==> src/rtl/a2s_pkg.sv <==
// rtl/a2s_pkg.sv - shared types and helpers for the AXI-to-stream reader
package a2s_pkg;

    typedef enum logic [1:0] {
        S_IDLE  = 2'd0,
        S_AR    = 2'd1,
        S_R     = 2'd2,
        S_DRAIN = 2'd3
    } a2s_state_t;

    localparam logic [1:0] AXI_BURST_INCR = 2'b01;

    // Index width for n entries, never narrower than one bit
    function automatic int width_of(input int n);
        return (n > 1) ? $clog2(n) : 1;
    endfunction

endpackage

==> src/rtl/a2s_stream_reader_if.sv <==
// rtl/a2s_stream_reader_if.sv - AXI read address/data channels of the stream reader
interface a2s_stream_reader_if #(
    parameter int ADDR_W = 32
);
    logic [ADDR_W-1:0] AXI_araddr;
    logic [7:0]        AXI_arlen;
    logic [2:0]        AXI_arsize;
    logic [1:0]        AXI_arburst;
    logic              AXI_arvalid;
    logic              AXI_arready;
    logic              AXI_rvalid;
    logic              AXI_rready;
    logic              AXI_rlast;
    logic [1:0]        AXI_rresp;

    modport master (
        output AXI_araddr, AXI_arlen, AXI_arsize, AXI_arburst, AXI_arvalid, AXI_rready,
        input  AXI_arready, AXI_rvalid, AXI_rlast, AXI_rresp
    );

    modport slave (
        input  AXI_araddr, AXI_arlen, AXI_arsize, AXI_arburst, AXI_arvalid, AXI_rready,
        output AXI_arready, AXI_rvalid, AXI_rlast, AXI_rresp
    );
endinterface

==> src/rtl/a2s_slot_tracker.sv <==
// rtl/a2s_slot_tracker.sv - local buffer slot occupancy, read pointer and fetch credit
module a2s_slot_tracker
    import a2s_pkg::*;
#(
    parameter int BURST_LEN = 16,
    parameter int NBUF      = 2,
    parameter int BB        = width_of(BURST_LEN),
    parameter int SB        = width_of(NBUF)
) (
    input  logic          Sclk,
    input  logic          rst,
    input  logic          clear,
    input  logic          fill,
    input  logic          inflight,
    input  logic          take,
    output logic          credit,
    output logic          ovalid,
    output logic          rel,
    output logic [SB-1:0] wslot,
    output logic [SB-1:0] rslot,
    output logic [BB-1:0] rbeat
);
    logic [SB:0] fill_cnt;
    logic [SB:0] fill_cnt_d;
    logic        consume;

    assign consume = take & ovalid;
    assign rel     = consume & (rbeat == BB'(BURST_LEN - 1));
    assign credit  = ({1'b0, fill_cnt} + (SB+2)'(inflight)) < (SB+2)'(NBUF);

    // A fill and a release landing together leave occupancy unchanged
    always_comb begin
        fill_cnt_d = fill_cnt;
        if (fill && !rel)
            fill_cnt_d = fill_cnt + 1'b1;
        else if (rel && !fill)
            fill_cnt_d = fill_cnt - 1'b1;
    end

    always_ff @(posedge Sclk or posedge rst) begin
        if (rst) begin
            fill_cnt <= '0;
            ovalid   <= 1'b0;
            wslot    <= '0;
            rslot    <= '0;
            rbeat    <= '0;
        end else if (clear) begin
            fill_cnt <= '0;
            ovalid   <= 1'b0;
            wslot    <= '0;
            rslot    <= '0;
            rbeat    <= '0;
        end else begin
            fill_cnt <= fill_cnt_d;
            ovalid   <= (fill_cnt_d != '0);
            if (fill)
                wslot <= wslot + 1'b1;
            if (consume)
                rbeat <= rbeat + 1'b1;
            if (rel)
                rslot <= rslot + 1'b1;
        end
    end
endmodule

==> src/rtl/a2s_stream_reader.sv <==
// rtl/a2s_stream_reader.sv - burst fetch engine from a circular memory region into a slotted buffer
module a2s_stream_reader
    import a2s_pkg::*;
#(
    parameter int ADDR_W     = 32,
    parameter int BEAT_BYTES = 4,
    parameter int BURST_LEN  = 16,
    parameter int NBUF       = 2,
    parameter int SIZE_W     = 18,
    parameter int BB         = width_of(BURST_LEN),
    parameter int SB         = width_of(NBUF)
) (
    input  logic                Sclk,
    input  logic                rst,
    input  logic                sync,
    input  logic [ADDR_W-1:0]   obase,
    input  logic [SIZE_W-1:0]   osize,
    input  logic                loop,
    input  logic                Oen,
    output logic [SB+BB-1:0]    Oaddr,
    output logic                Ovalid,
    output logic [SIZE_W-1:0]   oacnt,
    output logic [31:0]         obcnt,
    output logic                underrun,
    output logic                err,
    output logic                done,
    a2s_stream_reader_if.master axi,
    output logic [SB+BB-1:0]    a2s_addr,
    output logic                a2s_en
);
    localparam int BURST_BYTES = BURST_LEN * BEAT_BYTES;
    localparam int OFF_W       = width_of(BURST_BYTES);

    a2s_state_t        state_q, state_d;
    logic              arvalid_q, arvalid_d;
    logic              rready_q, rready_d;
    logic [ADDR_W-1:0] araddr_q, araddr_d;
    logic [SIZE_W-1:0] fidx_q, fidx_d;
    logic [BB-1:0]     wbeat_q, wbeat_d;
    logic              abort_q, abort_d;
    logic [SIZE_W-1:0] oacnt_q;
    logic [31:0]       obcnt_q;
    logic              underrun_q, err_q, done_q;

    logic              credit, rel, inflight, more, issue, ar_hs, last_beat, beat_bad, fill;
    logic [SB-1:0]     wslot, rslot;
    logic [BB-1:0]     rbeat;
    logic [ADDR_W-1:0] base_al, fetch_addr;

    assign base_al    = obase & ~ADDR_W'(BURST_BYTES - 1);
    assign fetch_addr = base_al + (ADDR_W'(fidx_q) << OFF_W);
    assign inflight   = (state_q == S_AR) || (state_q == S_R);
    assign more       = loop ? (osize != '0) : (fidx_q < osize);
    assign issue      = (state_q == S_IDLE) && credit && !sync && more;
    assign ar_hs      = arvalid_q && axi.AXI_arready;
    assign a2s_en     = axi.AXI_rvalid && rready_q && (state_q != S_DRAIN);
    assign last_beat  = (wbeat_q == BB'(BURST_LEN - 1));
    assign beat_bad   = (axi.AXI_rresp != 2'b00) || (axi.AXI_rlast != last_beat);
    assign fill       = (state_q == S_R) && a2s_en && axi.AXI_rlast && !sync;

    a2s_slot_tracker #(.BURST_LEN(BURST_LEN), .NBUF(NBUF), .BB(BB), .SB(SB)) u_slots (
        .Sclk     (Sclk),
        .rst      (rst),
        .clear    (sync),
        .fill     (fill),
        .inflight (inflight),
        .take     (Oen),
        .credit   (credit),
        .ovalid   (Ovalid),
        .rel      (rel),
        .wslot    (wslot),
        .rslot    (rslot),
        .rbeat    (rbeat)
    );

    always_comb begin
        state_d   = state_q;
        arvalid_d = arvalid_q;
        rready_d  = rready_q;
        araddr_d  = araddr_q;
        fidx_d    = fidx_q;
        wbeat_d   = wbeat_q;
        abort_d   = abort_q;
        case (state_q)
            S_IDLE: begin
                araddr_d = fetch_addr;
                if (issue) begin
                    arvalid_d = 1'b1;
                    state_d   = S_AR;
                end
            end
            S_AR: begin
                // A restart seen while the address is pending must still drain that burst
                if (sync)
                    abort_d = 1'b1;
                if (ar_hs) begin
                    arvalid_d = 1'b0;
                    rready_d  = 1'b1;
                    wbeat_d   = '0;
                    abort_d   = 1'b0;
                    if (sync || abort_q) begin
                        state_d = S_DRAIN;
                    end else begin
                        state_d = S_R;
                        fidx_d  = (loop && fidx_q == osize - 1'b1) ? '0 : fidx_q + 1'b1;
                    end
                end
            end
            S_R: begin
                if (a2s_en) begin
                    wbeat_d = wbeat_q + 1'b1;
                    if (axi.AXI_rlast) begin
                        rready_d = 1'b0;
                        state_d  = S_IDLE;
                    end
                end
                if (sync && !(a2s_en && axi.AXI_rlast))
                    state_d = S_DRAIN;
            end
            S_DRAIN: begin
                if (axi.AXI_rvalid && axi.AXI_rlast) begin
                    rready_d = 1'b0;
                    state_d  = S_IDLE;
                end
            end
            default: state_d = S_IDLE;
        endcase
        if (sync)
            fidx_d = '0;
    end

    always_ff @(posedge Sclk or posedge rst) begin
        if (rst) begin
            state_q   <= S_IDLE;
            arvalid_q <= 1'b0;
            rready_q  <= 1'b0;
            araddr_q  <= '0;
            fidx_q    <= '0;
            wbeat_q   <= '0;
            abort_q   <= 1'b0;
        end else begin
            state_q   <= state_d;
            arvalid_q <= arvalid_d;
            rready_q  <= rready_d;
            araddr_q  <= araddr_d;
            fidx_q    <= fidx_d;
            wbeat_q   <= wbeat_d;
            abort_q   <= abort_d;
        end
    end

    always_ff @(posedge Sclk or posedge rst) begin
        if (rst) begin
            oacnt_q    <= '0;
            obcnt_q    <= '0;
            underrun_q <= 1'b0;
            err_q      <= 1'b0;
            done_q     <= 1'b0;
        end else if (sync) begin
            oacnt_q    <= '0;
            obcnt_q    <= '0;
            underrun_q <= 1'b0;
            err_q      <= 1'b0;
            done_q     <= 1'b0;
        end else begin
            if (Oen && !Ovalid)
                underrun_q <= 1'b1;
            if ((state_q == S_R) && a2s_en && beat_bad)
                err_q <= 1'b1;
            if (rel) begin
                if (oacnt_q == osize - 1'b1) begin
                    oacnt_q <= '0;
                    obcnt_q <= obcnt_q + 32'd1;
                end else begin
                    oacnt_q <= oacnt_q + 1'b1;
                end
            end
            done_q <= !loop && ((osize == '0) || (obcnt_q != 32'd0));
        end
    end

    assign axi.AXI_araddr  = araddr_q;
    assign axi.AXI_arvalid = arvalid_q;
    assign axi.AXI_rready  = rready_q;
    assign axi.AXI_arlen   = 8'(BURST_LEN - 1);
    assign axi.AXI_arsize  = 3'($clog2(BEAT_BYTES));
    assign axi.AXI_arburst = AXI_BURST_INCR;

    assign Oaddr    = {rslot, rbeat};
    assign a2s_addr = {wslot, wbeat_q};
    assign oacnt    = oacnt_q;
    assign obcnt    = obcnt_q;
    assign underrun = underrun_q;
    assign err      = err_q;
    assign done     = done_q;
endmodule

==> src/flat_wrapper.sv <==
// flat-port wrapper written by rule: the top's interface ports become plain ports
module a2s_stream_reader_flat import a2s_pkg::*;
#(
    parameter int ADDR_W     = 32,
    parameter int BEAT_BYTES = 4,
    parameter int BURST_LEN  = 16,
    parameter int NBUF       = 2,
    parameter int SIZE_W     = 18,
    parameter int BB         = width_of(BURST_LEN),
    parameter int SB         = width_of(NBUF)
)
  (Sclk, rst, sync, obase, osize, loop, Oen, Oaddr, Ovalid, oacnt, obcnt, underrun, err, done, a2s_addr, a2s_en, axi_AXI_araddr, axi_AXI_arlen, axi_AXI_arsize, axi_AXI_arburst, axi_AXI_arvalid, axi_AXI_rready, axi_AXI_arready, axi_AXI_rvalid, axi_AXI_rlast, axi_AXI_rresp);
  a2s_stream_reader_if #(.ADDR_W(ADDR_W)) axi_i ();
  input  logic Sclk;
  input  logic rst;
  input  logic sync;
  input  logic [ADDR_W-1:0] obase;
  input  logic [SIZE_W-1:0] osize;
  input  logic loop;
  input  logic Oen;
  output logic [SB+BB-1:0] Oaddr;
  output logic Ovalid;
  output logic [SIZE_W-1:0] oacnt;
  output logic [31:0] obcnt;
  output logic underrun;
  output logic err;
  output logic done;
  output logic [SB+BB-1:0] a2s_addr;
  output logic a2s_en;
  output wire logic [$bits(axi_i.AXI_araddr)-1:0] axi_AXI_araddr;
  output wire logic [$bits(axi_i.AXI_arlen)-1:0] axi_AXI_arlen;
  output wire logic [$bits(axi_i.AXI_arsize)-1:0] axi_AXI_arsize;
  output wire logic [$bits(axi_i.AXI_arburst)-1:0] axi_AXI_arburst;
  output wire logic [$bits(axi_i.AXI_arvalid)-1:0] axi_AXI_arvalid;
  output wire logic [$bits(axi_i.AXI_rready)-1:0] axi_AXI_rready;
  input wire logic [$bits(axi_i.AXI_arready)-1:0] axi_AXI_arready;
  input wire logic [$bits(axi_i.AXI_rvalid)-1:0] axi_AXI_rvalid;
  input wire logic [$bits(axi_i.AXI_rlast)-1:0] axi_AXI_rlast;
  input wire logic [$bits(axi_i.AXI_rresp)-1:0] axi_AXI_rresp;
  assign axi_AXI_araddr = axi_i.AXI_araddr;
  assign axi_AXI_arlen = axi_i.AXI_arlen;
  assign axi_AXI_arsize = axi_i.AXI_arsize;
  assign axi_AXI_arburst = axi_i.AXI_arburst;
  assign axi_AXI_arvalid = axi_i.AXI_arvalid;
  assign axi_AXI_rready = axi_i.AXI_rready;
  assign axi_i.AXI_arready = axi_AXI_arready;
  assign axi_i.AXI_rvalid = axi_AXI_rvalid;
  assign axi_i.AXI_rlast = axi_AXI_rlast;
  assign axi_i.AXI_rresp = axi_AXI_rresp;
  a2s_stream_reader #(.ADDR_W(ADDR_W), .BEAT_BYTES(BEAT_BYTES), .BURST_LEN(BURST_LEN), .NBUF(NBUF), .SIZE_W(SIZE_W), .BB(BB), .SB(SB)) u_core (.Sclk(Sclk), .rst(rst), .sync(sync), .obase(obase), .osize(osize), .loop(loop), .Oen(Oen), .Oaddr(Oaddr), .Ovalid(Ovalid), .oacnt(oacnt), .obcnt(obcnt), .underrun(underrun), .err(err), .done(done), .axi(axi_i), .a2s_addr(a2s_addr), .a2s_en(a2s_en));
endmodule
==> config.mk <==
export PLATFORM = asap7
export DESIGN_NAME = a2s_stream_reader_flat
export DESIGN_NICKNAME = d
export VERILOG_FILES = /design/src/rtl/a2s_pkg.sv /design/src/rtl/a2s_stream_reader_if.sv /design/src/rtl/a2s_slot_tracker.sv /design/src/rtl/a2s_stream_reader.sv /design/src/flat_wrapper.sv
export SDC_FILE = /design/constraint.sdc
export NUM_CORES = 1
export LEC_CHECK = 0
export BUFFER_PORTS_ARGS = -buffer_cell BUFx2_ASAP7_75t_R
export CAP_MARGIN = 20
export CORE_UTILIZATION = 23
export CORNER = TC
export DETAILED_ROUTE_END_ITERATION = 6
export GPL_TIMING_DRIVEN = 0
export SYNTH_ARGS = -nofsm -noshare
export SYNTH_HDL_FRONTEND = slang
export SYNTH_SLANG_ARGS = --single-unit
==> constraint.sdc <==
# times in ps, capacitances in fF
create_clock -name Sclk -period 522 [get_ports Sclk]
set_input_delay 104.4 -clock Sclk [delete_from_list [all_inputs] [get_ports Sclk]]
set_output_delay 104.4 -clock Sclk [all_outputs]
set_load 1 [all_outputs]
Word-level counts from Yosys, hierarchy flattened
Index checks and enable logic that the tools add are counted.
{"block": "word_totals", "reg_bits": 121, "input_bits": 60, "out_inout_bits": 112, "wordCells": 150}
{"block": "classes", "add_sub_neg": 12, "magnitude_cmp": 2, "eq_ne": 17, "n_mux": 48, "n_bitwise": 2, "reduce_logical": 52}
{"op": "two-way mux 18 bit", "count": 8}
{"op": "two-way mux 32 bit", "count": 3}
{"op": "adder 18 x 1 -> 18 bit, second input constant", "count": 2}
{"op": "== test 18 bit", "count": 2}
{"op": "adder 32 x 1 -> 32 bit, second input constant", "count": 1}
{"op": "adder 32 x 24 -> 32 bit", "count": 1}
{"op": "nonzero test 32 bit", "count": 1}
{"op": "nonzero test 2 bit", "count": 12}
{"op": "two-way mux 1 bit", "count": 20}
{"op": "logical AND 1 bit", "count": 18}
{"op": "zero test 18 bit", "count": 1}
{"op": "less-than comparator 18 bit", "count": 1}
{"op": "two-way mux 2 bit", "count": 9}
{"op": "nonzero test 18 bit", "count": 1}
{"op": "subtractor 18 x 1 -> 18 bit, second input constant", "count": 1}
{"op": "two-way mux 4 bit", "count": 4}
{"op": "AND reduction 5 bit", "count": 2}
{"op": "AND reduction 3 bit", "count": 3}
{"op": "adder 4 x 1 -> 4 bit, second input constant", "count": 2}
{"op": "== test 4 bit, second input constant", "count": 2}
{"op": "!= test 2 x 1 -> 1 bit, second input constant", "count": 4}
{"op": "case mux 2 bit (4 select lines)", "count": 1}
{"op": "case mux 4 bit (2 select lines)", "count": 1}
{"op": "zero test 1 bit", "count": 6}
{"op": "18 further kinds", "count": 27}

Longest topological paths before layout
Gate-level depths: netlist of run 1.
{"block": "logic_depth", "depth_word": 11, "ltp_mapped": 12, "ltp_nobuf": 11}

Modules after synthesis
A second synthesis of run 1 with hierarchy kept.
{"block": "hier_totals", "cells_unflattened": 1094, "area_unflattened_um2": 138.554}
{"module": "a2s_stream_reader", "n_inst": 1, "cells_each": 1033, "area_each_um2": 130.389, "seq_area_each_um2": 40.182}
{"module": "a2s_slot_tracker", "n_inst": 1, "cells_each": 61, "area_each_um2": 8.165, "seq_area_each_um2": 3.412}

Worst setup path before layout of run 1
No wires, ideal clock.
{"block": "synth_path", "path_type": "input -> register", "start": "input port osize[4]", "end": "register u_core.obcnt_q[25] (netlist: u_core.obcnt[25])", "setup_ps": 28.4, "t_arrival_ps": 468.9, "t_required_ps": 493.6, "setup_slack_ps": 24.8, "cell_stages": 12, "n_path_buf": 4, "cell_sequence": "BUFx6f -> OR5x1 -> BUFx6f -> AND3x1 -> OR4x1 -> OR5x1 -> OR2x2 -> BUFx4f -> OR4x1 -> BUFx6f -> OR3x1 -> AOI21x1"}
{"block": "synth_via", "elab_chain_cells": 4}
{"element": "from (decl)", "line": "flat_wrapper.sv:18", "text": "input logic [SIZE_W-1:0] osize;"}
{"element": "subtractor 18 x 1 -> 18 bit", "line": "a2s_stream_reader.sv:171", "text": "if (oacnt_q == osize - 1'b1) begin"}
{"element": "== test 18 bit", "line": "a2s_stream_reader.sv:171"}
{"element": "nonzero test 2 bit (no line)"}
{"element": "AND reduction 2 bit (no line)"}
{"element": "to (signal assigned)", "line": "a2s_stream_reader.sv:173", "text": "obcnt_q <= obcnt_q + 32'd1;"}
{"element": "to (decl)", "line": "a2s_stream_reader.sv:42", "text": "logic [31:0] obcnt_q;"}
Every way passes these cells.
A chain may end at the register's enable or synchronous reset.

Worst setup path in the final report of run 1
Same ends and word-level chain as after synthesis.

==> run_summary.xml, run 1 <==
<?xml version="1.0" encoding="UTF-8"?>
<metrics>
  <group name="run_status">
    <metric name="status" unit="">finished clean</metric>
  </group>
  <group name="clocking">
    <metric name="post_cts_resized" unit="">0</metric>
    <metric name="cts.sinks" unit="">115</metric>
    <metric name="tritoncts_buffer_count" unit="">17</metric>
    <metric name="clk-insertion-delay-late" unit="ps">81</metric>
    <metric name="clock-root-buffer" unit="">BUFx8_ASAP7_75t_R</metric>
    <metric name="postCtsSetupBuffers" unit="">0</metric>
    <metric name="cts.hold.buffers_added" unit="">0</metric>
    <metric name="cts-root-to-sink-buffers" unit="">2</metric>
    <metric name="clk_pin_slew_worst_paths" unit="ps">13</metric>
    <metric name="tritoncts" unit="">done</metric>
    <metric name="cts-htree-levels" unit="">4</metric>
  </group>
  <group name="logic_synthesis">
    <metric name="yosysSeqAreaShare" unit="%">31.46</metric>
    <metric name="synth_cell_types" unit="">42</metric>
    <metric name="post_synth_instance_area" unit="um2">138.6</metric>
    <metric name="syn_inst" unit="">1104</metric>
    <metric name="synthArstFlopShare" unit="%">100.0</metric>
    <metric name="syn-mean-instance-area" unit="um2">0.1255</metric>
    <metric name="synth_ff_type" unit="">DFFASRHQNx1_ASAP7_75t_R</metric>
    <metric name="yosys_register_bits" unit="">115</metric>
    <metric name="synthesis.yosys.warnings" unit="">1</metric>
  </group>
  <group name="worst_setup_path">
    <metric name="setup_crit_path_kind" unit="">in2reg</metric>
    <metric name="crit_path_cell_trace" unit="">BUFx2 -&gt; BUFx6f -&gt; OR5x1 -&gt; BUFx6f -&gt; AND3x1 -&gt; OR4x1 -&gt; OR5x1 -&gt; OR2x2 -&gt; BUFx4f -&gt; OR4x1 -&gt; BUFx6f -&gt; OR3x1 -&gt; AOI21x1</metric>
    <metric name="critPathArrivalTime" unit="ps">529</metric>
    <metric name="crit-reg2reg-launch" unit="">u_core.obcnt[1]</metric>
    <metric name="critPathMostFrequentCell" unit="">BUFx6f_ASAP7_75t_R</metric>
    <metric name="end_kind" unit="">flop</metric>
    <metric name="timing.critical_path.required" unit="ps">573</metric>
    <metric name="timing.critical_path.from_type" unit="">primary input</metric>
    <metric name="crit_buf_inv" unit="">5</metric>
    <metric name="critical-path-top-delay-family" unit="">simple AND/OR/NAND/NOR gates</metric>
    <metric name="r2r-end" unit="">u_core.obcnt[31]</metric>
    <metric name="critical_path_peak_fanout" unit="">10</metric>
    <metric name="rrSetupSlack" unit="ps">64</metric>
    <metric name="slowest_stage_cell_on_the_critical_path" unit="">OR4x1_ASAP7_75t_R</metric>
    <metric name="critPathMaxStageDelay" unit="ps">59</metric>
    <metric name="reg2reg_depth" unit="">9</metric>
  </group>
  <group name="placed_design">
    <metric name="dp_cells" unit="">1560</metric>
    <metric name="hpwl" unit="mm">3.053</metric>
    <metric name="portBuffers" unit="">142</metric>
    <metric name="gp_congestion" unit="">0.5748</metric>
    <metric name="dpl_cell_area" unit="um2">160.8</metric>
    <metric name="detailedPlace.worstSlack" unit="ps">-28.27</metric>
  </group>
  <group name="sta">
    <metric name="rsz0062_at_grt" unit="">no</metric>
    <metric name="final_critical_path_setup_slack" unit="ps">44.00</metric>
    <metric name="finClkSkew" unit="ps">6.793</metric>
    <metric name="relSlewSlack" unit="%">67.09</metric>
    <metric name="timing_max_transition_violations_final" unit="">0</metric>
    <metric name="hold_viol" unit="">0</metric>
    <metric name="timing.fmax" unit="MHz">2092</metric>
    <metric name="worst_slew_pin_slew" unit="ps">105.3</metric>
    <metric name="fin_crit_sh" unit="%">91.57</metric>
    <metric name="setup_tns" unit="ps">0</metric>
    <metric name="report.final.setup_viol" unit="">0</metric>
    <metric name="final_period_minus_worst_setup_slack" unit="ps">478.0</metric>
  </group>
  <group name="die">
    <metric name="start_util" unit="%">23.26</metric>
    <metric name="fp.dieArea" unit="um2">704.5</metric>
    <metric name="fp.dieW" unit="um">26.54</metric>
    <metric name="floorplan.die.height" unit="um">26.54</metric>
    <metric name="core_area" unit="um2">595.7</metric>
    <metric name="number_of_top_level_design_ports" unit="">172</metric>
    <metric name="num_rows" unit="">90</metric>
  </group>
  <group name="final_layout">
    <metric name="area_delta_synth_final" unit="%">21.22</metric>
    <metric name="antennaDiodeCount" unit="">0</metric>
    <metric name="design.final.nets" unit="">1460</metric>
    <metric name="final_cell_mix" unit="">BUFx2_ASAP7_75t_R, INVx1_ASAP7_75t_R, TIEHIx1_ASAP7_75t_R</metric>
    <metric name="layout.cells.most_common" unit="">BUFx2_ASAP7_75t_R</metric>
    <metric name="drive_above_1_share" unit="%">37.39</metric>
    <metric name="finalInstanceArea" unit="um2">168.0</metric>
    <metric name="filler_cell_count" unit="">2683</metric>
    <metric name="final_cell_count_no_fill" unit="">1592</metric>
  </group>
  <group name="worst_hold_path">
    <metric name="timing.hold.worst.class" unit="">in2reg</metric>
    <metric name="hold_path_startpoint" unit="">loop</metric>
    <metric name="hold-path-cell-count" unit="">2</metric>
    <metric name="hold_end" unit="">u_core.done</metric>
  </group>
  <group name="power_and_ir_drop">
    <metric name="power-per-cell-area" unit="mW/mm2">5533</metric>
    <metric name="cellLeakagePower" unit="nW">137.2</metric>
    <metric name="peak_supply_drop" unit="V">0.002303</metric>
  </group>
  <group name="detailed_routing">
    <metric name="via_per_inst" unit="">7.113</metric>
    <metric name="route.detailed.wl_per_inst" unit="um">2.391</metric>
    <metric name="m3_wirelength" unit="mm">1.681</metric>
    <metric name="route.final.wire_length" unit="mm">3.807</metric>
    <metric name="drt_first_pass_iters" unit="">4</metric>
    <metric name="via_count" unit="">11324</metric>
    <metric name="route.layer.m2.wl" unit="mm">1.503</metric>
    <metric name="initialDrtViolationCount" unit="">227</metric>
    <metric name="routed_antenna_nets" unit="">0</metric>
    <metric name="routed-wl-m4" unit="um">401</metric>
    <metric name="remaining_drc_errors" unit="">0</metric>
  </group>
  <group name="global_routing">
    <metric name="via_count_of_the_first_global_routing_pass" unit="">10132</metric>
    <metric name="track_usage" unit="%">6.467</metric>
    <metric name="grt_overflow" unit="">0</metric>
    <metric name="grt_first_pass_wirelength" unit="mm">5.631</metric>
    <metric name="pin_count_of_the_biggest_net_entering_global_routing" unit="">48</metric>
  </group>
  <group name="flow_run">
    <metric name="cap_violations" unit="">0</metric>
  </group>
</metrics>
## per-layer routing
metal  global-route usage [%]  up-vias
M2                      14.95     6262
M1                          -     4251
M5                      3.176        4
M4                      2.532      120
M6                          0        0
M7                          0        -
M3                      11.36      687
## layout make-up
type / count / area (um2) / share of cell area [%]
tie cells: 134 / 5.861 / 3.490
well taps: 180 / 5.249 / 3.125
flip-flops and latches: 115 / 43.59 / 25.95
clock buffers: 22 / 6.269 / 3.733
repair buffers: 144 / 11.23 / 6.684
plain buffers: 81 / 6.357 / 3.785
multi-input cells: 747 / 81.56 / 48.56
clock inverters: 10 / 0.8456 / 0.5035
inverters: 159 / 6.998 / 4.167
## sequential cells by signal, summed over array words and instances, names as in the netlist, 2 cells and up
register and cells:
u_core.u_slots.fill_cnt 2, u_core.obcnt 32, u_core.oacnt 18, u_core.fidx_q 18, u_core.u_slots.rbeat 4, u_core.wbeat_q 4, u_core.state_q 2, u_core.axi.AXI_araddr 26
## per-stage QoR
stage               power (mW)  hold WS (ps)  utilization [%]
floorplan               0.4579         54.75                -
detailed placement      0.5350         58.36            27.00
global placement        0.5307         57.64            26.85
CTS                     0.9376         32.22            28.19
global route            0.9641         32.41            28.19
finish                  0.9293         34.82            28.19
## report_power, final
part,internal (mW),leakage [nW],switching (mW)
registers,0.227,17.3,0.0172
clock network,0.261,10.8,0.140
logic,0.143,109,0.141
## cell families (layout without fill, tap and decap cells)
family / Yosys count / after routing / share of synthesized area, %
AO/OA/AOI/OAI: 228 / 228 / 18.15
XOR/XNOR: 99 / 99 / 11.49
adder cells (fa/ha/maj): 16 / 16 / 1.568
buffers and inverters: 240 / 416 / 9.607
flip-flops: 115 / 115 / 31.46
other: 2 / 134 / 0.06314
AND/OR/NAND/NOR: 404 / 404 / 27.65
## how the worst max path moves through the flow
stage | startpoint | to | cells after the start
after floorplan | osize[4] | u_core.obcnt[25] | 12
after global placement | rst | u_core.oacnt[6] | 2
after detailed placement | osize[6] | u_core.obcnt[25] | 12
after CTS | osize[6] | u_core.obcnt[25] | 12
after global routing | osize[6] | u_core.obcnt[25] | 12
final | osize[4] | u_core.obcnt[25] | 13
## worst reg2reg max path, stage by stage (launching register included)
cell	delay, ps
DFFASRHQNx1_ASAP7_75t_R	54
BUFx2_ASAP7_75t_R	33
OR5x1_ASAP7_75t_R	58
OR4x1_ASAP7_75t_R	57
OR3x1_ASAP7_75t_R	47
OR5x1_ASAP7_75t_R	60
OR4x1_ASAP7_75t_R	50
NOR2x1_ASAP7_75t_R	17
AND5x1_ASAP7_75t_R	42
AO21x1_ASAP7_75t_R	17
## cell usage after synthesis, types with 2 or more instances
cell	instances	area (um2)
NAND3x1_ASAP7_75t_R	3	0.4811
MAJx2_ASAP7_75t_R	15	1.968
INVx1_ASAP7_75t_R	159	6.955
AND3x1_ASAP7_75t_R	63	5.511
OR4x1_ASAP7_75t_R	42	4.287
AO22x1_ASAP7_75t_R	7	0.9185
OR5x1_ASAP7_75t_R	19	2.216
OAI22x1_ASAP7_75t_R	2	0.2916
NOR2x1_ASAP7_75t_R	35	3.062
XOR2x2_ASAP7_75t_R	17	2.726
BUFx2_ASAP7_75t_R	72	5.249
AOI21x1_ASAP7_75t_R	20	2.333
OR3x1_ASAP7_75t_R	60	5.249
OA31x2_ASAP7_75t_R	4	0.8748
NOR3x1_ASAP7_75t_R	7	1.123
AO21x1_ASAP7_75t_R	92	8.048
DFFASRHQNx1_ASAP7_75t_R	115	43.59
AOI221x1_ASAP7_75t_R	3	0.6124
OA21x2_ASAP7_75t_R	36	3.674
AO221x1_ASAP7_75t_R	4	0.5832
XNOR2x2_ASAP7_75t_R	79	12.67
OAI21x1_ASAP7_75t_R	19	2.216
AOI211x1_ASAP7_75t_R	7	1.225
OR2x2_ASAP7_75t_R	43	3.762
AND4x1_ASAP7_75t_R	34	3.470
OA211x2_ASAP7_75t_R	23	2.683
AO32x1_ASAP7_75t_R	4	0.4666
OA22x2_ASAP7_75t_R	3	0.4374
BUFx3_ASAP7_75t_R	3	0.2624
AND2x2_ASAP7_75t_R	47	4.112
AND5x1_ASAP7_75t_R	20	2.333
BUFx6f_ASAP7_75t_R	5	0.7290
NAND2x1_ASAP7_75t_R	31	2.712
XNOR2x1_ASAP7_75t_R	3	0.5249
(Power assumes the default switching activity.)
==> inputs of run 2 (changes only) <==
Settings changed: CAP_MARGIN 20 to default, REMOVE_ABC_BUFFERS from default to 1.
==> run_summary.xml, run 2 (synthesized netlist as in run 1, its figures left out) <==
<?xml version="1.0" encoding="UTF-8"?>
<metrics>
  <group name="final_layout">
    <metric name="design.final.nets" unit="">1386</metric>
    <metric name="area_delta_synth_final" unit="%">16.97</metric>
    <metric name="antennaDiodeCount" unit="">0</metric>
    <metric name="layout.area.seq" unit="um2">43.59</metric>
    <metric name="area_of_the_multi_input_gates" unit="um2">81.82</metric>
    <metric name="largest_reg_flops" unit="">32</metric>
    <metric name="layout.cells.most_common" unit="">INVx1_ASAP7_75t_R</metric>
    <metric name="finalInstanceArea" unit="um2">162.1</metric>
    <metric name="filler_cell_count" unit="">2711</metric>
    <metric name="final_cell_mix" unit="">INVx1_ASAP7_75t_R, BUFx2_ASAP7_75t_R, TIEHIx1_ASAP7_75t_R</metric>
    <metric name="drive_above_1_share" unit="%">34.06</metric>
    <metric name="finalCoreUtilization" unit="%">27.21</metric>
  </group>
  <group name="power_and_ir_drop">
    <metric name="peak_supply_drop" unit="V">0.001905</metric>
    <metric name="cellLeakagePower" unit="nW">126.8</metric>
    <metric name="final_total_pwr" unit="uW">901.1</metric>
    <metric name="power-per-cell-area" unit="mW/mm2">5560</metric>
  </group>
  <group name="sta">
    <metric name="rsz0062_at_grt" unit="">no</metric>
    <metric name="fin_hold_ws" unit="ps">35.45</metric>
    <metric name="hold_viol" unit="">0</metric>
    <metric name="finClkSkew" unit="ps">7.948</metric>
    <metric name="relSlewSlack" unit="%">8.342</metric>
    <metric name="fin_crit_sh" unit="%">97.79</metric>
    <metric name="final_period_minus_worst_setup_slack" unit="ps">510.5</metric>
    <metric name="timing.fmax" unit="MHz">1959</metric>
    <metric name="report.final.setup_viol" unit="">0</metric>
    <metric name="worst_slew_pin_slew" unit="ps">293.3</metric>
    <metric name="timing_max_transition_violations_final" unit="">0</metric>
  </group>
  <group name="run_status">
    <metric name="status" unit="">finished clean</metric>
  </group>
  <group name="die">
    <metric name="start_util" unit="%">23.26</metric>
    <metric name="number_of_top_level_design_ports" unit="">172</metric>
    <metric name="fp.dieW" unit="um">26.54</metric>
    <metric name="fp.dieArea" unit="um2">704.5</metric>
    <metric name="floorplan.die.height" unit="um">26.54</metric>
    <metric name="num_rows" unit="">90</metric>
    <metric name="core_area" unit="um2">595.7</metric>
  </group>
  <group name="global_routing">
    <metric name="pin_count_of_the_biggest_net_entering_global_routing" unit="">53</metric>
    <metric name="via_count_of_the_first_global_routing_pass" unit="">9759</metric>
    <metric name="grt_first_pass_wirelength" unit="mm">5.331</metric>
    <metric name="grt_overflow" unit="">0</metric>
    <metric name="track_usage" unit="%">6.121</metric>
  </group>
  <group name="detailed_routing">
    <metric name="route.layer.m2.wl" unit="mm">1.424</metric>
    <metric name="drt_first_pass_iters" unit="">4</metric>
    <metric name="m3_wirelength" unit="mm">1.634</metric>
    <metric name="routed-wl-m4" unit="um">293</metric>
    <metric name="remaining_drc_errors" unit="">0</metric>
    <metric name="routed_antenna_nets" unit="">0</metric>
    <metric name="initialDrtViolationCount" unit="">214</metric>
    <metric name="route.detailed.wl_per_inst" unit="um">2.369</metric>
    <metric name="via_count" unit="">10895</metric>
    <metric name="via_per_inst" unit="">7.187</metric>
    <metric name="route.final.wire_length" unit="mm">3.591</metric>
  </group>
  <group name="worst_setup_path">
    <metric name="setup_crit_path_kind" unit="">in2reg</metric>
    <metric name="critPathArrivalTime" unit="ps">565</metric>
    <metric name="timing.critical_path.from_type" unit="">primary input</metric>
    <metric name="timing.critical_path.required" unit="ps">577</metric>
    <metric name="end_kind" unit="">flop</metric>
    <metric name="critical_path_peak_fanout" unit="">13</metric>
  </group>
  <group name="clocking">
    <metric name="tritoncts" unit="">done</metric>
    <metric name="cts-htree-levels" unit="">4</metric>
    <metric name="clk_pin_slew_worst_paths" unit="ps">12</metric>
    <metric name="postCtsSetupBuffers" unit="">0</metric>
    <metric name="tritoncts_buffer_count" unit="">17</metric>
    <metric name="cts-root-to-sink-buffers" unit="">2</metric>
    <metric name="clk-insertion-delay-late" unit="ps">83</metric>
    <metric name="cts.sinks" unit="">115</metric>
    <metric name="clock-root-buffer" unit="">BUFx8_ASAP7_75t_R</metric>
  </group>
  <group name="worst_hold_path">
    <metric name="timing.hold.worst.class" unit="">in2async</metric>
  </group>
  <group name="placed_design">
    <metric name="gp_congestion" unit="">0.5551</metric>
    <metric name="portBuffers" unit="">146</metric>
    <metric name="dpl_cell_area" unit="um2">155.1</metric>
    <metric name="hpwl" unit="mm">2.753</metric>
  </group>
  <group name="flow_run">
    <metric name="cap_violations" unit="">0</metric>
  </group>
</metrics>
## run 2: cell count changes in the layout (fill, tap and decap cells not counted), sizes merged
cell / previous run / this run
BUF: 247 / 176
INV: 169 / 162
OR4: 42 / 44
## run 2: power breakdown
part / leakage, nW / internal (mW) / total, mW / switching, mW
logic: 99.3 / 0.135 / 0.266 / 0.131
registers: 17.3 / 0.227 / 0.250 / 0.0230
clock network: 10.2 / 0.259 / 0.386 / 0.127
total: 127 / 0.620 / 0.901 / 0.281
## run 2: critical path, stage by stage
cell,delay (ps)
BUFx2_ASAP7_75t_R,32
OR4x1_ASAP7_75t_R,73
OR4x1_ASAP7_75t_R,60
OR2x2_ASAP7_75t_R,37
XOR2x2_ASAP7_75t_R,35
AND5x1_ASAP7_75t_R,81
AND3x2_ASAP7_75t_R,68
AND5x1_ASAP7_75t_R,46
OA21x2_ASAP7_75t_R,22
## run 2: worst paths after layout
kind                                            from                         to  slack (ps)  cells past startpoint
max                                         osize[5]            u_core.obcnt[3]          12                      9
max reg2reg                  u_core.u_slots.rbeat[0]            u_core.oacnt[4]          26                      7
min                                              rst                 u_core.err          35                      2
min in group Sclk                               loop                u_core.done          37                      2
max in group asynchronous                        rst           u_core.oacnt[15]         395                      3
min reg2reg                u_core.axi.AXI_araddr[11]  u_core.axi.AXI_araddr[11]          58                      1
## run 2: area by class of cell
| type | instances | share of cell area, % |
|---|---|---|
| inverters | 159 | 4.327 |
| multi-input cells | 749 | 50.49 |
| clock buffers | 27 | 4.030 |
| tie cells | 134 | 3.616 |
| well taps | 180 | 3.239 |
| flip-flops and latches | 115 | 26.90 |
| clock inverters | 3 | 0.1349 |
| repair buffers | 149 | 7.269 |
## run 2: through the flow
stage	instances	setup slack (ps)	setup TNS, ps
3_5_place_dp	1484	-139.8	-5852
5_1_grt	1516	6.404	0
6_report	1516	11.51	0
2_1_floorplan	1155	-39.33	-377.0
3_3_place_gp	1481	-139.6	-8037
4_1_cts	1514	-3.574	-3.574
## run 2: timing repair
action | CTS | global route
hold buffers | 0 | 0
setup endpoints to repair | 36 | 16
resized for setup | 4 | 0
endpoints found under the hold margin | 0 | 0
pin swaps | 1 | 2
cloned | 0 | 2
## run 2: layer usage
layer	GRT usage, %	share of wire [%]
M7	0	0
M6	0	0
M4	2.055	8.2
M2	13.63	40
M5	3.512	6.6
M3	11.07	46
==> inputs of run 3 (changes only) <==
Settings changed: ABC_AREA from default to 1.
==> run_summary.xml, run 3 <==
<?xml version="1.0" encoding="UTF-8"?>
<metrics>
  <group name="sta">
    <metric name="timing.fmax" unit="MHz">1955</metric>
    <metric name="final_critical_path_setup_slack" unit="ps">10.62</metric>
    <metric name="fin_crit_sh" unit="%">97.97</metric>
    <metric name="relSlewSlack" unit="%">12.65</metric>
    <metric name="timing_max_transition_violations_final" unit="">0</metric>
    <metric name="report.final.setup_viol" unit="">0</metric>
    <metric name="worst_slew_pin_slew" unit="ps">279.5</metric>
    <metric name="final_period_minus_worst_setup_slack" unit="ps">511.4</metric>
    <metric name="rsz0062_at_grt" unit="">no</metric>
    <metric name="setup_tns" unit="ps">0</metric>
    <metric name="finClkSkew" unit="ps">6.746</metric>
    <metric name="hold_viol" unit="">0</metric>
  </group>
  <group name="global_routing">
    <metric name="track_usage" unit="%">5.856</metric>
    <metric name="grt_first_pass_wirelength" unit="mm">5.719</metric>
    <metric name="grt_overflow" unit="">0</metric>
    <metric name="via_count_of_the_first_global_routing_pass" unit="">10453</metric>
    <metric name="pin_count_of_the_biggest_net_entering_global_routing" unit="">52</metric>
  </group>
  <group name="placed_design">
    <metric name="portBuffers" unit="">146</metric>
    <metric name="dp_cells" unit="">1726</metric>
    <metric name="detailedPlace.worstSlack" unit="ps">-65.64</metric>
    <metric name="dpl_cell_area" unit="um2">176.0</metric>
    <metric name="gp_congestion" unit="">0.5551</metric>
    <metric name="hpwl" unit="mm">3.021</metric>
  </group>
  <group name="logic_synthesis">
    <metric name="synthArstFlopShare" unit="%">100.0</metric>
    <metric name="syn_inst" unit="">1263</metric>
    <metric name="synth_ff_type" unit="">DFFASRHQNx1_ASAP7_75t_R</metric>
    <metric name="synth-compound-area-share" unit="%">18.45</metric>
    <metric name="yosys-top-cells-count" unit="">INVx1_ASAP7_75t_R, NAND2x1_ASAP7_75t_R, NOR2x1_ASAP7_75t_R</metric>
    <metric name="yosysSeqAreaShare" unit="%">28.18</metric>
    <metric name="synthDominantAreaCellType" unit="">DFFASRHQNx1_ASAP7_75t_R</metric>
    <metric name="syn-mean-instance-area" unit="um2">0.1225</metric>
    <metric name="synth_cell_types" unit="">42</metric>
    <metric name="fraction_of_post_synthesis_cell_area_in_the_top_cell_type_by_area" unit="%">28.18</metric>
    <metric name="yosys_register_bits" unit="">115</metric>
    <metric name="synth.top_cells.by_area" unit="">DFFASRHQNx1_ASAP7_75t_R, XOR2x2_ASAP7_75t_R, NAND2x1_ASAP7_75t_R</metric>
    <metric name="synth_comb_area_leader" unit="">simple AND/OR/NAND/NOR gates</metric>
    <metric name="post_synth_and_or_nand_nor_area_fraction" unit="%">31.43</metric>
    <metric name="post_synth_instance_area" unit="um2">154.7</metric>
    <metric name="yosys.area_share.xor_xnor" unit="%">11.85</metric>
    <metric name="yosys.cell_count.top_type" unit="">INVx1_ASAP7_75t_R</metric>
    <metric name="adder_cell_fraction_of_synth_area" unit="%">0.4712</metric>
    <metric name="synthesis.yosys.warnings" unit="">1</metric>
  </group>
  <group name="die">
    <metric name="fp.dieArea" unit="um2">780.4</metric>
    <metric name="number_of_top_level_design_ports" unit="">172</metric>
    <metric name="core_area" unit="um2">663.5</metric>
    <metric name="start_util" unit="%">23.32</metric>
    <metric name="num_rows" unit="">95</metric>
    <metric name="fp.dieW" unit="um">27.94</metric>
    <metric name="floorplan.die.height" unit="um">27.94</metric>
  </group>
  <group name="clocking">
    <metric name="cts.sinks" unit="">115</metric>
    <metric name="clock-root-buffer" unit="">BUFx8_ASAP7_75t_R</metric>
    <metric name="cts-root-to-sink-buffers" unit="">2</metric>
    <metric name="clk-insertion-delay-late" unit="ps">81</metric>
    <metric name="tritoncts_buffer_count" unit="">17</metric>
    <metric name="postCtsSetupBuffers" unit="">0</metric>
    <metric name="post_cts_resized" unit="">0</metric>
    <metric name="cts-htree-levels" unit="">4</metric>
    <metric name="tritoncts" unit="">done</metric>
    <metric name="clk_pin_slew_worst_paths" unit="ps">12</metric>
    <metric name="cts.hold.buffers_added" unit="">0</metric>
  </group>
  <group name="power_and_ir_drop">
    <metric name="cellLeakagePower" unit="nW">139.5</metric>
    <metric name="power-per-cell-area" unit="mW/mm2">5550</metric>
    <metric name="final_total_pwr" unit="mW">1.015</metric>
    <metric name="peak_supply_drop" unit="V">0.002982</metric>
  </group>
  <group name="detailed_routing">
    <metric name="via_per_inst" unit="">6.349</metric>
    <metric name="initialDrtViolationCount" unit="">174</metric>
    <metric name="via_count" unit="">11136</metric>
    <metric name="route.final.wire_length" unit="mm">3.729</metric>
    <metric name="routed_antenna_nets" unit="">0</metric>
    <metric name="drt_first_pass_iters" unit="">4</metric>
    <metric name="remaining_drc_errors" unit="">0</metric>
    <metric name="route.detailed.wl_per_inst" unit="um">2.126</metric>
  </group>
  <group name="worst_setup_path">
    <metric name="timing.critical_path.from_type" unit="">primary input</metric>
    <metric name="critical-path-top-delay-family" unit="">buffers and inverters</metric>
    <metric name="end_kind" unit="">flop</metric>
    <metric name="slowest_stage_cell_on_the_critical_path" unit="">AOI21x1_ASAP7_75t_R</metric>
    <metric name="critical_path_peak_fanout" unit="">9</metric>
    <metric name="setup_crit_path_kind" unit="">in2reg</metric>
    <metric name="critPathArrivalTime" unit="ps">565</metric>
    <metric name="critPathMaxStageDelay" unit="ps">49</metric>
    <metric name="crit_buf_inv" unit="">7</metric>
    <metric name="crit_path_cell_trace" unit="">BUFx2 -&gt; NOR3x1 -&gt; NAND2x2 -&gt; INVx1 -&gt; NAND2x1 -&gt; XNOR2x2 -&gt; NAND2x1 -&gt; INVx1 -&gt; NAND2x1 -&gt; NOR3x1 -&gt; AOI21x1 -&gt; BUFx6f -&gt; BUFx6f -&gt; BUFx6f -&gt; BUFx6f -&gt; OAI21x1 -&gt; NAND2x1</metric>
    <metric name="timing.critical_path.required" unit="ps">575</metric>
  </group>
  <group name="worst_hold_path">
    <metric name="timing.hold.worst.class" unit="">in2async</metric>
  </group>
  <group name="final_layout">
    <metric name="finalInstanceArea" unit="um2">183.0</metric>
    <metric name="area_delta_synth_final" unit="%">18.24</metric>
    <metric name="antennaDiodeCount" unit="">0</metric>
    <metric name="largest_reg_flops" unit="">32</metric>
    <metric name="final_cell_count_no_fill" unit="">1754</metric>
    <metric name="drive_above_1_share" unit="%">27.24</metric>
    <metric name="design.final.nets" unit="">1568</metric>
    <metric name="final_cell_mix" unit="">INVx1_ASAP7_75t_R, BUFx2_ASAP7_75t_R, NAND2x1_ASAP7_75t_R</metric>
    <metric name="layout.cells.most_common" unit="">INVx1_ASAP7_75t_R</metric>
  </group>
  <group name="flow_run">
    <metric name="cap_violations" unit="">0</metric>
  </group>
  <group name="run_status">
    <metric name="status" unit="">finished clean</metric>
  </group>
</metrics>
run 3: logic make-up after synthesis:
logic type               after synthesis
other                                  2
adder cells (fa/ha/maj)                5
XOR/XNOR                             114
AO/OA/AOI/OAI                        260
AND/OR/NAND/NOR                      488
buffers and inverters                279
flip-flops                           115
run 3: final timing paths:
path                                      startpoint                         to  cells after the start  slack (ps)
hold reg to reg            u_core.axi.AXI_araddr[22]  u_core.axi.AXI_araddr[22]                      1          57
setup reg to reg               u_core.u_slots.ovalid            u_core.obcnt[1]                     11          44
min in group Sclk                               loop                u_core.done                      2          49
hold / removal                                   rst           u_core.obcnt[10]                      2          36
max in group asynchronous                        rst  u_core.axi.AXI_araddr[11]                      3         387
setup / recovery                            osize[0]            u_core.obcnt[4]                     17          11
run 3: per-stage QoR:
stage,hold WS [ps],util (%)
finish,35.93,27.58
global route,29.45,27.58
CTS,28.68,27.58
detailed placement,57.63,26.53
global placement,57.02,26.02
floorplan,54.91,-
run 3: layer usage:
layer  wire, um  track usage, %  vias up
M7            0               0        -
M6            0               0        0
M5          195           2.502        2
M4          373           2.973      134
M3         1717           10.94      495
M2         1442           12.46     6181
M1            -               -     4324
run 3: area by class of cell:
class,instances,area (um2)
Fill cell,3152,480.5
Inverter,213,9.419
Sequential cell,115,43.59
Clock buffer,26,6.794
Tie cell,134,5.861
Timing Repair Buffer,159,13.94
Multi-Input combinational cell,867,96.24
Clock inverter,2,0.1604
Tap cell,238,6.940
run 3: report_power, final:
group          switching (mW)  internal (mW)
logic                   0.190          0.151
registers              0.0329          0.240
clock network           0.129          0.272
